`config.mk`:
```
export PLATFORM = asap7
export DESIGN_NAME = quad_step_decoder
export DESIGN_NICKNAME = d
export VERILOG_FILES = /design/src/rtl/quad_step_decoder.sv
export SDC_FILE = /design/constraint.sdc
export NUM_CORES = 1
export LEC_CHECK = 0
export ABC_AREA = 1
export BUFFER_PORTS_ARGS = -buffer_cell BUFx2_ASAP7_75t_R
export CAP_MARGIN = 20
export CORE_MARGIN = 1
export CORE_UTILIZATION = 55
export CORNER = TC
export DETAILED_ROUTE_END_ITERATION = 16
export PLACE_DENSITY = 0.85
export SLEW_MARGIN = 40
export SYNTH_ARGS = -nofsm -noshare
export SYNTH_HDL_FRONTEND = slang
export SYNTH_SLANG_ARGS = --single-unit
```
`constraint.sdc`:
```
# times in ps, capacitances in fF
create_clock -name CLK -period 240 [get_ports CLK]
set_input_delay 0 -clock CLK [delete_from_list [all_inputs] [get_ports CLK]]
set_output_delay 0 -clock CLK [all_outputs]
set_load 2 [all_outputs]
```
`src/rtl/quad_step_decoder.sv`:
```
// -----------------------------------------------------------------------------
// quad_step_decoder
//
// Front end for the up/down counter: turns raw two-phase quadrature inputs
// (rotary encoder or panel control) into a DIR level and a one-cycle STEP
// strobe. Each channel is synchronized, then debounced; an init/run FSM keeps
// the first settled input levels from being reported as motion; a transition
// decoder produces STEP/DIR/ERR; a saturating counter tallies illegal
// (both-bits-changed) transitions.
//
// Build option:
//   QUAD_X4_EN  defined   -> STEP on every valid transition (4 per cycle)
//               undefined -> STEP only on valid transitions landing in 00
//                            (1 per cycle); DIR still follows every valid
//                            transition and ERR is unaffected.
//
// Parameters:
//   DEBOUNCE  consecutive stable edges before a filtered channel accepts a
//             new level (1..255)
//   ERR_W     width of the illegal-transition counter
//
// Ports:
//   CLK      in   system clock, rising edge
//   N_RESET  in   asynchronous active-low reset
//   A, B     in   raw quadrature phases, asynchronous to CLK
//   CLR_ERR  in   synchronous clear of ERR_CNT (wins over a same-edge error)
//   STEP     out  one-cycle pulse per accepted step
//   DIR      out  0 = forward/up, 1 = reverse/down; held between steps
//   ERR      out  one-cycle pulse on an illegal transition
//   ERR_CNT  out  saturating count of illegal transitions
//
// state  | meaning
// -------+---------------------------------------------------------------
// S_INIT | filters settle; filtered levels load silently, no STEP/ERR
// S_RUN  | filtered {A,B} transitions decoded into STEP/DIR/ERR
// -----------------------------------------------------------------------------
module quad_step_decoder #(
   parameter int DEBOUNCE = 4,
   parameter int ERR_W    = 8
) (
   input  logic             CLK,
   input  logic             N_RESET,
   input  logic             A,
   input  logic             B,
   input  logic             CLR_ERR,
   output logic             STEP,
   output logic             DIR,
   output logic             ERR,
   output logic [ERR_W-1:0] ERR_CNT
);

   typedef enum logic {
      S_INIT = 1'b0,
      S_RUN  = 1'b1
   } state_t;

   // Filter counter terminal value: the edge on which the count would reach
   // DEBOUNCE is the edge on which the new level is accepted.
   localparam logic [7:0] FILT_TC   = 8'(DEBOUNCE - 1);
   localparam logic [7:0] STAB_LOAD = 8'(DEBOUNCE);

   // synchronizers
   logic a_s1_q, a_s1_d, a_s2_q, a_s2_d;
   logic b_s1_q, b_s1_d, b_s2_q, b_s2_d;

   // debounce filters
   logic [7:0] a_cnt_q, a_cnt_d;
   logic [7:0] b_cnt_q, b_cnt_d;
   logic       a_filt_q, a_filt_d;
   logic       b_filt_q, b_filt_d;

   // FSM, decode history and outputs
   state_t           state_q, state_d;
   logic [7:0]       stab_q, stab_d;
   logic [1:0]       prev_q, prev_d;
   logic             step_q, step_d;
   logic             dir_q, dir_d;
   logic             err_q, err_d;
   logic [ERR_W-1:0] err_cnt_q, err_cnt_d;

   logic [1:0] cur_ab;
   logic [1:0] cur_pos;
   logic [1:0] prev_pos;
   logic       fwd;
   logic       rev;
   logic       dbl;
   logic       stable;

   // Gray position along the forward sequence 00 -> 01 -> 11 -> 10 -> 00.
   function automatic logic [1:0] gray_pos(input logic [1:0] ab);
      logic [1:0] pos;
      case (ab)
         2'b00:   pos = 2'd0;
         2'b01:   pos = 2'd1;
         2'b11:   pos = 2'd2;
         default: pos = 2'd3;
      endcase
      return pos;
   endfunction

   always_comb begin
      a_s1_d = A;
      a_s2_d = a_s1_q;
      b_s1_d = B;
      b_s2_d = b_s1_q;

      a_cnt_d  = '0;
      a_filt_d = a_filt_q;
      if (a_s2_q != a_filt_q) begin
         if (a_cnt_q == FILT_TC) begin
            a_filt_d = a_s2_q;
         end else begin
            a_cnt_d = a_cnt_q + 8'd1;
         end
      end

      b_cnt_d  = '0;
      b_filt_d = b_filt_q;
      if (b_s2_q != b_filt_q) begin
         if (b_cnt_q == FILT_TC) begin
            b_filt_d = b_s2_q;
         end else begin
            b_cnt_d = b_cnt_q + 8'd1;
         end
      end
   end

   // Decode compares the current filtered pair against the pair one edge
   // earlier; prev tracks the filters in both states so entering S_RUN never
   // sees a stale history.
   always_comb begin
      cur_ab   = {a_filt_q, b_filt_q};
      prev_d   = cur_ab;
      cur_pos  = gray_pos(cur_ab);
      prev_pos = gray_pos(prev_q);
      fwd      = (cur_pos == prev_pos + 2'd1);
      rev      = (prev_pos == cur_pos + 2'd1);
      dbl      = ((cur_ab ^ prev_q) == 2'b11);
      // Settled means the whole sync pipeline agrees with the filtered level,
      // so a level still in the synchronizers cannot end S_INIT early.
      stable   = (a_s1_q == a_s2_q) && (a_s2_q == a_filt_q) &&
                 (b_s1_q == b_s2_q) && (b_s2_q == b_filt_q);
   end

   always_comb begin
      state_d   = state_q;
      stab_d    = stab_q;
      step_d    = 1'b0;
      err_d     = 1'b0;
      dir_d     = dir_q;
      err_cnt_d = err_cnt_q;

      case (state_q)
         S_INIT: begin
            if (!stable) begin
               stab_d = STAB_LOAD;
            end else if (stab_q == 8'd1) begin
               state_d = S_RUN;
            end else begin
               stab_d = stab_q - 8'd1;
            end
         end
         S_RUN: begin
            if (fwd || rev) begin
               dir_d = rev;
`ifdef QUAD_X4_EN
               step_d = 1'b1;
`else
               step_d = (cur_ab == 2'b00);
`endif
            end else if (dbl) begin
               err_d = 1'b1;
               if (err_cnt_q != '1) begin
                  err_cnt_d = err_cnt_q + 1'b1;
               end
            end
         end
         default: state_d = S_INIT;
      endcase

      if (CLR_ERR) begin
         err_cnt_d = '0;
      end
   end

   always_ff @(posedge CLK or negedge N_RESET) begin
      if (!N_RESET) begin
         a_s1_q    <= 1'b0;
         a_s2_q    <= 1'b0;
         b_s1_q    <= 1'b0;
         b_s2_q    <= 1'b0;
         a_cnt_q   <= '0;
         b_cnt_q   <= '0;
         a_filt_q  <= 1'b0;
         b_filt_q  <= 1'b0;
         state_q   <= S_INIT;
         stab_q    <= STAB_LOAD;
         prev_q    <= 2'b00;
         step_q    <= 1'b0;
         dir_q     <= 1'b0;
         err_q     <= 1'b0;
         err_cnt_q <= '0;
      end else begin
         a_s1_q    <= a_s1_d;
         a_s2_q    <= a_s2_d;
         b_s1_q    <= b_s1_d;
         b_s2_q    <= b_s2_d;
         a_cnt_q   <= a_cnt_d;
         b_cnt_q   <= b_cnt_d;
         a_filt_q  <= a_filt_d;
         b_filt_q  <= b_filt_d;
         state_q   <= state_d;
         stab_q    <= stab_d;
         prev_q    <= prev_d;
         step_q    <= step_d;
         dir_q     <= dir_d;
         err_q     <= err_d;
         err_cnt_q <= err_cnt_d;
      end
   end

   assign STEP    = step_q;
   assign DIR     = dir_q;
   assign ERR     = err_q;
   assign ERR_CNT = err_cnt_q;

endmodule

```
`asap7_excerpts/config.mk`:
```
# From asap7/config.mk (excerpt)
# A value set with ?= is a default, which the design's own settings replace.
export DONT_USE_CELLS          = *x1p*_ASAP7* *xp*_ASAP7*
export DONT_USE_CELLS          += SDF* ICG*
export IO_PLACER_H             ?= M4
export IO_PLACER_V             ?= M5
export MIN_ROUTING_LAYER       ?= M2
export MIN_CLK_ROUTING_LAYER   ?= M4
export MAX_ROUTING_LAYER       ?= M7
```
`asap7_excerpts/tech.lef`:
```
# From asap7/lef/asap7_tech_1x_201209.lef (excerpt)
LAYER M2
  TYPE ROUTING ;
  DIRECTION HORIZONTAL ;
  WIDTH 0.018 ;
  PITCH 0.045 0.036 ;
END M2
LAYER M3
  TYPE ROUTING ;
  DIRECTION VERTICAL ;
  PITCH 0.036 ;
  WIDTH 0.018 ;
END M3
LAYER M4
  TYPE ROUTING ;
  DIRECTION HORIZONTAL ;
  PITCH 0.048 ;
  WIDTH 0.024 ;
END M4
LAYER M5
  TYPE ROUTING ;
  DIRECTION VERTICAL ;
  PITCH 0.048 ;
  WIDTH 0.024 ;
END M5
LAYER M6
  TYPE ROUTING ;
  DIRECTION HORIZONTAL ;
  PITCH 0.064 ;
  WIDTH 0.032 ;
END M6
LAYER M7
  TYPE ROUTING ;
  DIRECTION VERTICAL ;
  PITCH 0.064 ;
  WIDTH 0.032 ;
  TYPE ROUTING ;
  DIRECTION VERTICAL ;
END M7
# From asap7/lef/asap7sc7p5t_28_R_1x_220121a.lef (excerpt)
SITE asap7sc7p5t
  CLASS CORE ;
  SIZE 0.054 BY 0.270 ;
END asap7sc7p5t
```
`asap7_excerpts/setRC.tcl`:
```
# From asap7/setRC.tcl (excerpt)
# Resistance in kohm and capacitance in fF, per um of wire. Final timing uses extracted values instead.
set_layer_rc -layer M2 -resistance 4.62311E-02 -capacitance 1.84542E-01
set_layer_rc -layer M3 -resistance 3.63251E-02 -capacitance 1.53955E-01
set_layer_rc -layer M4 -resistance 2.03083E-02 -capacitance 1.89434E-01
set_layer_rc -layer M5 -resistance 1.93005E-02 -capacitance 1.71593E-01
set_layer_rc -layer M6 -resistance 1.18619E-02 -capacitance 1.76146E-01
set_layer_rc -layer M7 -resistance 1.25311E-02 -capacitance 1.47030E-01
set_wire_rc -signal -resistance 3.23151E-02 -capacitance 1.73323E-01
set_wire_rc -clock -resistance 5.13971E-02 -capacitance 1.44549E-01
```
`asap7_excerpts/cells.lib`:
```
/* Parts of the Liberty data used for synthesis and timing (excerpt, values as in the source). It
   holds, for a selection of cell families, the type with the most instances after synthesis. Some
   cells of the worst setup path after layout are included. Some of that path's arcs have their
   delay table, in full. Units and nominal conditions, the same in each file, are given once. Other
   cells, attributes and tables are omitted. */
/* asap7/lib/NLDM/asap7sc7p5t_INVBUF_RVT_TT_nldm_220122.lib.gz */
library (asap7sc7p5t_INVBUF_RVT_TT_nldm_211120) {
  delay_model : table_lookup;
  capacitive_load_unit (1,ff);
  leakage_power_unit : "1pW";
  time_unit : "1ps";
  voltage_unit : "1V";
  nom_temperature : 25;
  nom_voltage : 0.7;
  operating_conditions (PVT_0P7V_25C) {
    process : 1;
    temperature : 25;
    voltage : 0.7;
  }
  cell (INVx1_ASAP7_75t_R) {
    area : 0.04374;
    leakage_power () {
      value : 51.1588;
    }
    pin (Y) {
      direction : output;
      function : "!A";
    }
    pin (A) {
      direction : input;
      capacitance : 0.619928;
    }
  }
}
/* asap7/lib/NLDM/asap7sc7p5t_OA_RVT_TT_nldm_211120.lib.gz */
library (asap7sc7p5t_OA_RVT_TT_nldm_211120) {
  lu_table_template (delay_template_7x7_x1) {
    variable_1 : input_net_transition;
    variable_2 : total_output_net_capacitance;
  }
  cell (OAI21x1_ASAP7_75t_R) {
    area : 0.11664;
    leakage_power () {
      value : 140.085;
    }
    pin (Y) {
      direction : output;
      function : "(!A1 * !A2) + (!B)";
      timing () {
        related_pin : "A2";
        timing_sense : negative_unate;
        timing_type : combinational;
        cell_rise (delay_template_7x7_x1) {
          index_1 ("5, 10, 20, 40, 80, 160, 320");
          index_2 ("0.72, 1.44, 2.88, 5.76, 11.52, 23.04, 46.08");
          values ( \
            "10.3322, 13.1683, 18.7966, 29.9517, 52.2451, 96.7766, 185.788", \
            "11.6909, 14.5349, 20.1832, 31.3675, 53.6559, 98.1501, 187.188", \
            "14.1583, 17.2087, 22.8561, 34.0502, 56.3046, 100.952, 189.98", \
            "17.7709, 21.4119, 27.9083, 39.3948, 61.8334, 106.403, 195.057", \
            "22.9054, 27.3503, 35.5232, 49.1045, 72.5953, 117.166, 206.036", \
            "29.9966, 36.0839, 46.4939, 63.1631, 91.4179, 138.746, 228.205", \
            "40.5997, 48.6266, 61.9226, 83.4973, 119.041, 175.968, 270.975" \
          );
        }
      }
    }
    pin (A1) {
      direction : input;
      capacitance : 1.1124;
    }
    pin (A2) {
      direction : input;
      capacitance : 0.952497;
    }
    pin (B) {
      direction : input;
      capacitance : 1.25069;
    }
  }
}
/* asap7/lib/NLDM/asap7sc7p5t_SEQ_RVT_TT_nldm_220123.lib */
library (asap7sc7p5t_SEQ_RVT_TT_nldm_220123) {
  cell (DFFASRHQNx1_ASAP7_75t_R) {
    area : 0.37908;
    leakage_power () {
      value : 288.555;
    }
    pin (QN) {
      direction : output;
      function : "IQN";
    }
    pin (CLK) {
      direction : input;
      capacitance : 0.462899;
    }
    pin (D) {
      direction : input;
      capacitance : 0.561679;
    }
    pin (RESETN) {
      direction : input;
      capacitance : 0.73979;
    }
    pin (SETN) {
      direction : input;
      capacitance : 1.07945;
    }
    ff (IQN,IQNN) {
      clear : "!SETN";
      clocked_on : "CLK";
      next_state : "!D";
      preset : "!RESETN";
    }
  }
}
/* asap7/lib/NLDM/asap7sc7p5t_SIMPLE_RVT_TT_nldm_211120.lib.gz */
library (asap7sc7p5t_SIMPLE_RVT_TT_nldm_211120) {
  lu_table_template (delay_template_7x7_x1) {
    variable_1 : input_net_transition;
    variable_2 : total_output_net_capacitance;
  }
  cell (NAND2x1_ASAP7_75t_R) {
    area : 0.08748;
    leakage_power () {
      value : 91.2355;
    }
    pin (Y) {
      direction : output;
      function : "(!A) + (!B)";
    }
    pin (A) {
      direction : input;
      capacitance : 0.990183;
    }
    pin (B) {
      direction : input;
      capacitance : 0.990331;
    }
  }
  cell (NAND2x2_ASAP7_75t_R) {
    area : 0.1458;
    pin (Y) {
      direction : output;
      function : "(!A) + (!B)";
      timing () {
        related_pin : "B";
        timing_sense : negative_unate;
        timing_type : combinational;
        cell_fall (delay_template_7x7_x1) {
          index_1 ("5, 10, 20, 40, 80, 160, 320");
          index_2 ("1.44, 2.88, 5.76, 11.52, 23.04, 46.08, 92.16");
          values ( \
            "6.6907, 8.81824, 12.998, 21.2762, 37.8452, 70.8431, 136.907", \
            "8.28015, 10.4692, 14.6821, 22.9604, 39.4887, 72.4821, 138.552", \
            "10.3667, 13.2746, 17.8812, 26.0806, 42.7069, 75.7396, 141.691", \
            "13.0418, 17.0663, 23.338, 32.9277, 49.4609, 82.2981, 148.243", \
            "16.1875, 21.5632, 30.1308, 43.3229, 62.8955, 95.7651, 161.889", \
            "19.5109, 26.8865, 38.7054, 56.6255, 83.0097, 122.877, 189.065", \
            "21.7025, 32.0302, 47.9906, 72.6383, 109.152, 162.403, 242.43" \
          );
        }
      }
    }
    pin (A) {
      direction : input;
      capacitance : 1.92205;
    }
    pin (B) {
      direction : input;
      capacitance : 2.03952;
    }
  }
  cell (NOR2x1_ASAP7_75t_R) {
    area : 0.08748;
    leakage_power () {
      value : 82.0628;
    }
    pin (Y) {
      direction : output;
      function : "(!A * !B)";
    }
    pin (A) {
      direction : input;
      capacitance : 1.00136;
    }
    pin (B) {
      direction : input;
      capacitance : 1.01718;
    }
  }
  cell (NOR2x2_ASAP7_75t_R) {
    area : 0.1458;
    pin (Y) {
      direction : output;
      function : "(!A * !B)";
      timing () {
        related_pin : "A";
        timing_sense : negative_unate;
        timing_type : combinational;
        cell_rise (delay_template_7x7_x1) {
          index_1 ("5, 10, 20, 40, 80, 160, 320");
          index_2 ("1.44, 2.88, 5.76, 11.52, 23.04, 46.08, 92.16");
          values ( \
            "9.42473, 12.3153, 18.0024, 29.2776, 51.7681, 96.7169, 186.599", \
            "10.9319, 13.8412, 19.5567, 30.8409, 53.3391, 98.3042, 188.183", \
            "13.3093, 16.5588, 22.3175, 33.6461, 56.1678, 101.148, 191.059", \
            "16.4824, 20.3832, 27.1956, 38.9716, 61.5099, 106.616, 196.553", \
            "20.5685, 25.7308, 34.2541, 48.2989, 72.3096, 117.356, 207.345", \
            "25.0246, 32.1889, 43.6669, 61.4673, 90.4907, 138.681, 228.939", \
            "29.5983, 39.4457, 55.1439, 79.2723, 115.73, 174.693, 270.315" \
          );
        }
      }
    }
    pin (A) {
      direction : input;
      capacitance : 1.93079;
    }
    pin (B) {
      direction : input;
      capacitance : 2.05083;
    }
  }
}
```
; Word level (Yosys, flattened, before mapping)
; Index checks and enable logic that the tools add are counted.
; Widths: inputs -> output; s select.
[totals]
register_bits = 44
latchBits = 0
ramBits = 0
rom_bits = 0
input_bits = 5
output_inout_bits = 11
mem_count = 0
[op_classes]
n_addsub = 6
n_mul = 0
n_div = 0
n_lt_le_gt_ge = 0
eq_ne = 19
n_shift = 0
n_mux = 21
bitwise = 2
n_reduce_logical = 14
[op_table]
columns = op, count
row1 = $mux 8, 11
row2 = $add 8x1->8 const B, 3
row3 = $eq 8x2->1 const B, 2
row4 = $pmux 2 s3, 2
row5 = $eq 8x1->1 const B, 1
row6 = $mux 1, 8
row7 = $ne 8x8->1 const B, 1
row8 = $reduce_and 2->1, 4
row9 = $sub 8x1->8 const B, 1
row10 = $eq 2x2->1 const B, 3
row11 = $reduce_bool 2->1, 3
row12 = $add 2x1->2 const B, 2
row13 = $eq 1x1->1, 4
row14 = $eq 2x1->1 const B, 2
row15 = $eq 2x2->1, 2
row16 = $logic_not 2->1, 2
row17 = $ne 2x2->1 const B, 2
row18 = $reduce_and 4->1, 1
row19 = $logic_and 1x1->1, 3
row20 = $ne 1x1->1, 2
row21 = $xor 2x2->2, 1
row22 = $logic_or 1x1->1, 1
row23 = $not 1->1, 1

; Logic depth before layout (Yosys ltp)
[logic_depth]
ltp_word = 8
depth_mapped = 8

; Worst setup path after synthesis
; Ideal clock, no wire load.
[synth_timing]
path_kind = reg2reg
from = register a_filt_q
to = register stab_q[2]
setup_time_ps = 8.7
arrival_ps = 249.0
required_ps = 231.3
slack_ps = -17.7
stages_incl_launch_ff = 8
period_less_slack_ps = 257.7
path_cell_list = DFFASRHQNx1 -> XOR2x2 -> NOR2x2 -> NAND2x2 -> OAI21x1 -> BUFx12f -> NAND2x2 -> NAND2x2
[synth_between]
elab_chain_cells = 6
word_cells_on_any_way = 7
[synth_rtl]
columns = item, line
row1 = "start, declared", 69  ; logic a_filt_q, a_filt_d;
row2 = "start signal, assigned", 210  ; a_filt_q <= a_filt_d;
row3 = $eq 1x1->1 *, 141  ; stable = (a_s1_q == a_s2_q) && (a_s2_q == a_filt_q) &&
row4 = $logic_and 1x1->1 * (2 in a row), 141
row5 = $logic_and 1x1->1 *, 142  ; (b_s1_q == b_s2_q) && (b_s2_q == b_filt_q);
row6 = $ne 2x2->1 (no source line), n/a
row7 = $reduce_and 2->1 (no source line), n/a
row8 = "end signal, assigned", 213  ; stab_q <= stab_d;
row9 = "end, declared", 74  ; logic [7:0] stab_q, stab_d;
; Every way passes the cells marked *; elsewhere a longest branch is shown, timed or not.
; A chain may end at the register's enable or synchronous reset.

; Worst setup path after layout
[layout_timing]
from = register b_filt_q
to = register stab_q[3]
[layout_between]
elab_chain_cells = 4
word_cells_on_any_way = 5
[layout_rtl]
columns = item, line
row1 = "start, declared", 70  ; logic b_filt_q, b_filt_d;
row2 = "start signal, assigned", 211  ; b_filt_q <= b_filt_d;
row3 = $eq 1x1->1 *, 142
row4 = $logic_and 1x1->1 *, 142
row5 = $ne 2x2->1 (no source line), n/a
row6 = $reduce_and 2->1 (no source line), n/a
; Marks and branches as above.

; Use of the excerpt's cells after synthesis
[synth_cell_usage]
columns = cell, count, total_area_um2
row1 = DFFASRHQNx1, 44, 16.680
row2 = INVx1, 42, 1.837
row3 = NAND2x1, 40, 3.499
row4 = NOR2x1, 32, 2.799
row5 = NAND2x2, 18, 2.624
row6 = OAI21x1, 18, 2.100
row7 = NOR2x2, 2, 0.292
row8 = types not in the excerpt (16), 80, 9.419
row9 = all cells, 276, 39.249

; Cell delays on the worst setup path of the routed design
; Extracted parasitics: loads include the wires, and delays are computed at the effective capacitance, not at the whole load.
[layout_launch]
path_kind = reg2reg
launch_clock_arrival_ps = 56.8
[layout_arcs]
columns = cell, arc, edges, input_wire_delay_ps, in_slew_ps, load_cap_fF, cell_delay_ps, out_arrival_ps
row1 = DFFASRHQNx1, CLK -> QN, rise -> fall, 0.0, 43.5, 4.95, 87.9, 144.8
row2 = XOR2x2, A -> Y, fall -> fall, 0.8, 54.5, 2.77, 44.2, 189.8
row3 = NOR2x2, A -> Y, fall -> rise, 0.2, 17.4, 2.35, 14.6, 204.5
row4 = NAND2x2, B -> Y, rise -> fall, 0.3, 16.5, 3.88, 13.7, 218.6
row5 = OAI21x1, A2 -> Y, fall -> rise, 0.2, 17.6, 2.68, 21.4, 240.1
row6 = BUFx6f, A -> Y, rise -> rise, 0.1, 31.5, 9.34, 26.9, 267.1
row7 = NAND2x2, B -> Y, rise -> fall, 2.1, 20.7, 1.90, 11.4, 280.5
row8 = NAND2x2, A -> Y, fall -> rise, 0.1, 12.9, 0.84, 11.8, 292.4
[layout_path_end]
arrival_ps = 292.5
required_ps = 279.9
slack_ps = -12.6

==> key figures <==
STA
  • Final setup violation count: 13
  • Max-slew headroom: 0.6881
  • Worst-margin pin slew: around 100 ps
  • Final Hold Viols: 0
  • Final min period: 252.6 ps
  • Unrepaired setup endpoints after global routing: yes
  • F_max: 3959 MHz
  • Final worst-path cycle share: 1.052
  • Final Max Tran Viols: 0
  • Final WS setup: -12.59 ps
  • Setup TNS: -101.2 ps
  • Hold slack: 5.446 ps
  • Skew final: roughly 6.3 ps

Global routing
  • Total routing usage reported by global routing: 0.07107
  • Largest net degree at the start of global routing: 31
  • Vias in the first global route: about 2500
  • First-pass GRT wire length: 1.032 mm
  • Gr ovfl total: 0

Logic synthesis
  • Post-synth top area cell: DFFASRHQNx1
  • Post-synthesis register bit count: 44
  • Syn_area_per_cell: between 0.1 and 0.15 sq um
  • Leading post-synthesis cells by cell area: DFFASRHQNx1 (42%), NAND2x1 (8.9%), NOR2x1 (7.1%)
  • Most common cell in the netlist: DFFASRHQNx1
  • Predominant post-synthesis flop cell: DFFASRHQNx1
  • Synthesized area: 39.25 sq um
  • Top cells by count, synth: DFFASRHQNx1 (44), INVx1 (42), NAND2x1 (40)
  • Post-synth ARST share: 1.000
  • Sequential-to-total area share from yosys stat: 0.4250
  • Cells after Synth: 276
  • Synth unique cells: 23
  • Syn. warnings: 1
  • Area share of the leading cell type in the synthesized netlist: 0.4250

Final layout
  • Area grow syn2layout: 26.97%
  • Ant diodes: 0
  • Post-route cell area: 49.83 sq um
  • Share of cells above drive strength 1: 0.3442
  • Fillers: 357
  • Final nets: 402
  • Core Util, Final: 0.7351

Critical path
  • Crit path top cell by count: NAND2x2
  • CP Class: reg -> reg
  • Critical path cell sequence: XOR2x2, NOR2x2, NAND2x2, OAI21x1, BUFx6f, NAND2x2, NAND2x2
  • Setup crit start kind: flop
  • CP Capture Type: flop
  • Worst-path maximum fanout: 5
  • Largest stage delay on the critical path: 88 ps
  • Worst EP required: 280 ps
  • CP max-delay cell: DFFASRHQNx1
  • WP data arrival: 293 ps

Run status
  • Status: complete, but fails checks
  • Failing checks: setup timing

Clock tree
  • Num CTS Buffers: 5
  • CTS tree: built
  • H-tree depth: 2
  • Max clock buf depth: 2
  • Root Buffer: BUFx2
  • Clock Sinks: between 40 and 50
  • Clk slew on worst S/H paths: 44 ps
  • Worst skew pair latency: 57 ps

Detailed routing
  • Initial drt markers: 22
  • DRT Pass-1 Iters: 3
  • Routed vias: 2543
  • Antenna-violating nets left: 0
  • Mean number of vias per cell: 5.552
  • Wirelength per Cell: 1.314 um
  • DR DRC count: 0
  • Total wire length: 602 um

Worst hold path
  • Hold Crit Class: in -> reg

Placed design
  • Estimated wirelength of the detail-placed design: 456.7 um
  • Cell area after placement: 47.01 sq um
  • GPL Wtd Cong: 0.5747
  • PortBufs: 15

Floorplan
  • Row count: 30
  • # IOs: 16
  • Die Ht: 10.45 um
  • Core area: 67.80 sq um
  • Die area: approximately 110 sq um
  • Die Span X: between 10 and 15 um
  • Initial core utilization: 0.5789

Flow run
  • Max-cap viol count: 0

Power
  • Maximum vdd ir drop: 4.385 mV
  • Tot Pwr: 0.6071 mW
  • Pleak: 39.37 nW
  • Cell Pwr Density: 12180 mW/mm^2
## flip-flops by register name (all words and copies together), names as in the netlist, 2 cells and up
name / cells
ERR_CNT: 8
stab_q: 8
prev_q: 2
b_cnt_q: 8
a_cnt_q: 8
## cell usage in the layout, fill, tap and decap left out, drive strengths merged
| cell type | netlist | routed |
|---|---|---|
| BUF | 2 | 79 |
| NAND2 | 58 | 58 |
| INV | 43 | 45 |
| DFFASRHQN | 44 | 44 |
| TIEHI | 1 | 44 |
| NOR2 | 34 | 34 |
| OAI21 | 18 | 18 |
| XOR2 | 12 | 12 |
| AOI21 | 12 | 12 |
| AND3 | 12 | 12 |
| AND2 | 8 | 8 |
| XNOR2 | 6 | 6 |
| OA21 | 5 | 5 |
| AO21 | 5 | 5 |
| OR3 | 5 | 5 |
| NAND3 | 5 | 5 |
| OR4 | 4 | 4 |
| OR2 | 1 | 1 |
| NOR3 | 1 | 1 |
## cells by family after synthesis
kind of cell / Yosys count / share of synthesized area
AO/OA/AOI/OAI: 40 / 0.1133
XOR/XNOR: 18 / 0.07355
buffers and inverters: 45 / 0.05869
flip-flops: 44 / 0.4250
AND/OR/NAND/NOR: 128 / 0.3284
other: 1 / 0.001114
## area by class of cell
cell class                      instances  area, sq um  area share
Inverter                               43        1.895     0.03803
Multi-Input combinational cell        186        20.65      0.4143
Sequential cell                        44        16.68      0.3347
Tap cell                               60        1.750     0.03511
Timing Repair Buffer                   73        6.226      0.1249
Tie cell                               44        1.925     0.03862
Clock inverter                          2       0.1750    0.003511
Clock buffer                            6       0.5395     0.01083
## where the power goes
| part | switching [mW] | internal [mW] |
|---|---|---|
| Clock | 0.0747 | 0.0398 |
| Sequential | 0.0294 | 0.181 |
| Combinational | 0.139 | 0.144 |
## final timing paths
check | startpoint | endpoint | slack [ps] | depth (start not counted)
worst max register to register | b_filt_q | stab_q[3] | -13 | 7
worst min-delay path | A | a_s1_q | 5 | 5
min in group asynchronous | N_RESET | stab_q[4] | 6 | 5
max in group asynchronous | N_RESET | stab_q[2] | 189 | 5
worst max-delay path | b_filt_q | stab_q[3] | -13 | 7
worst min register to register | DIR | DIR | 55 | 1
## stage by stage
stage	setup slack, ps	instances
CTS	-9.341	453
detailed placement	-9.826	426
global placement	-3.536	426
global route	-19.13	458
floorplan	-17.73	319
finish	-12.59	458
## critical path: cells and delay by family, from the launching register on
family,cells,cell delay [ps]
simple gates,4,51
compound gates,1,21
buf+inv,1,27
xor+xnor,1,44
flops,1,88
## timing repair
| item | in CTS | in global routing |
|---|---|---|
| setup buffers | 4 | 4 |
| pin swaps | 7 | 12 |
| endpoints found under the setup margin | 14 | 18 |
| endpoints found under the hold margin | 21 | 1 |
| hold buffers | 15 | 1 |
| resized for setup | 1 | 2 |
## layer usage
layer,vias up,GRT usage,routed length [um],share of wire
M7,-,0,0,0
M6,0,0,0,0
M5,0,0.01604,11,0.018
M4,13,0.01836,30,0.050
M3,74,0.1568,322,0.53
M2,1407,0.1529,238,0.40
M1,1049,-,-,-
Note: power is estimated with default switching activity, not from simulation.
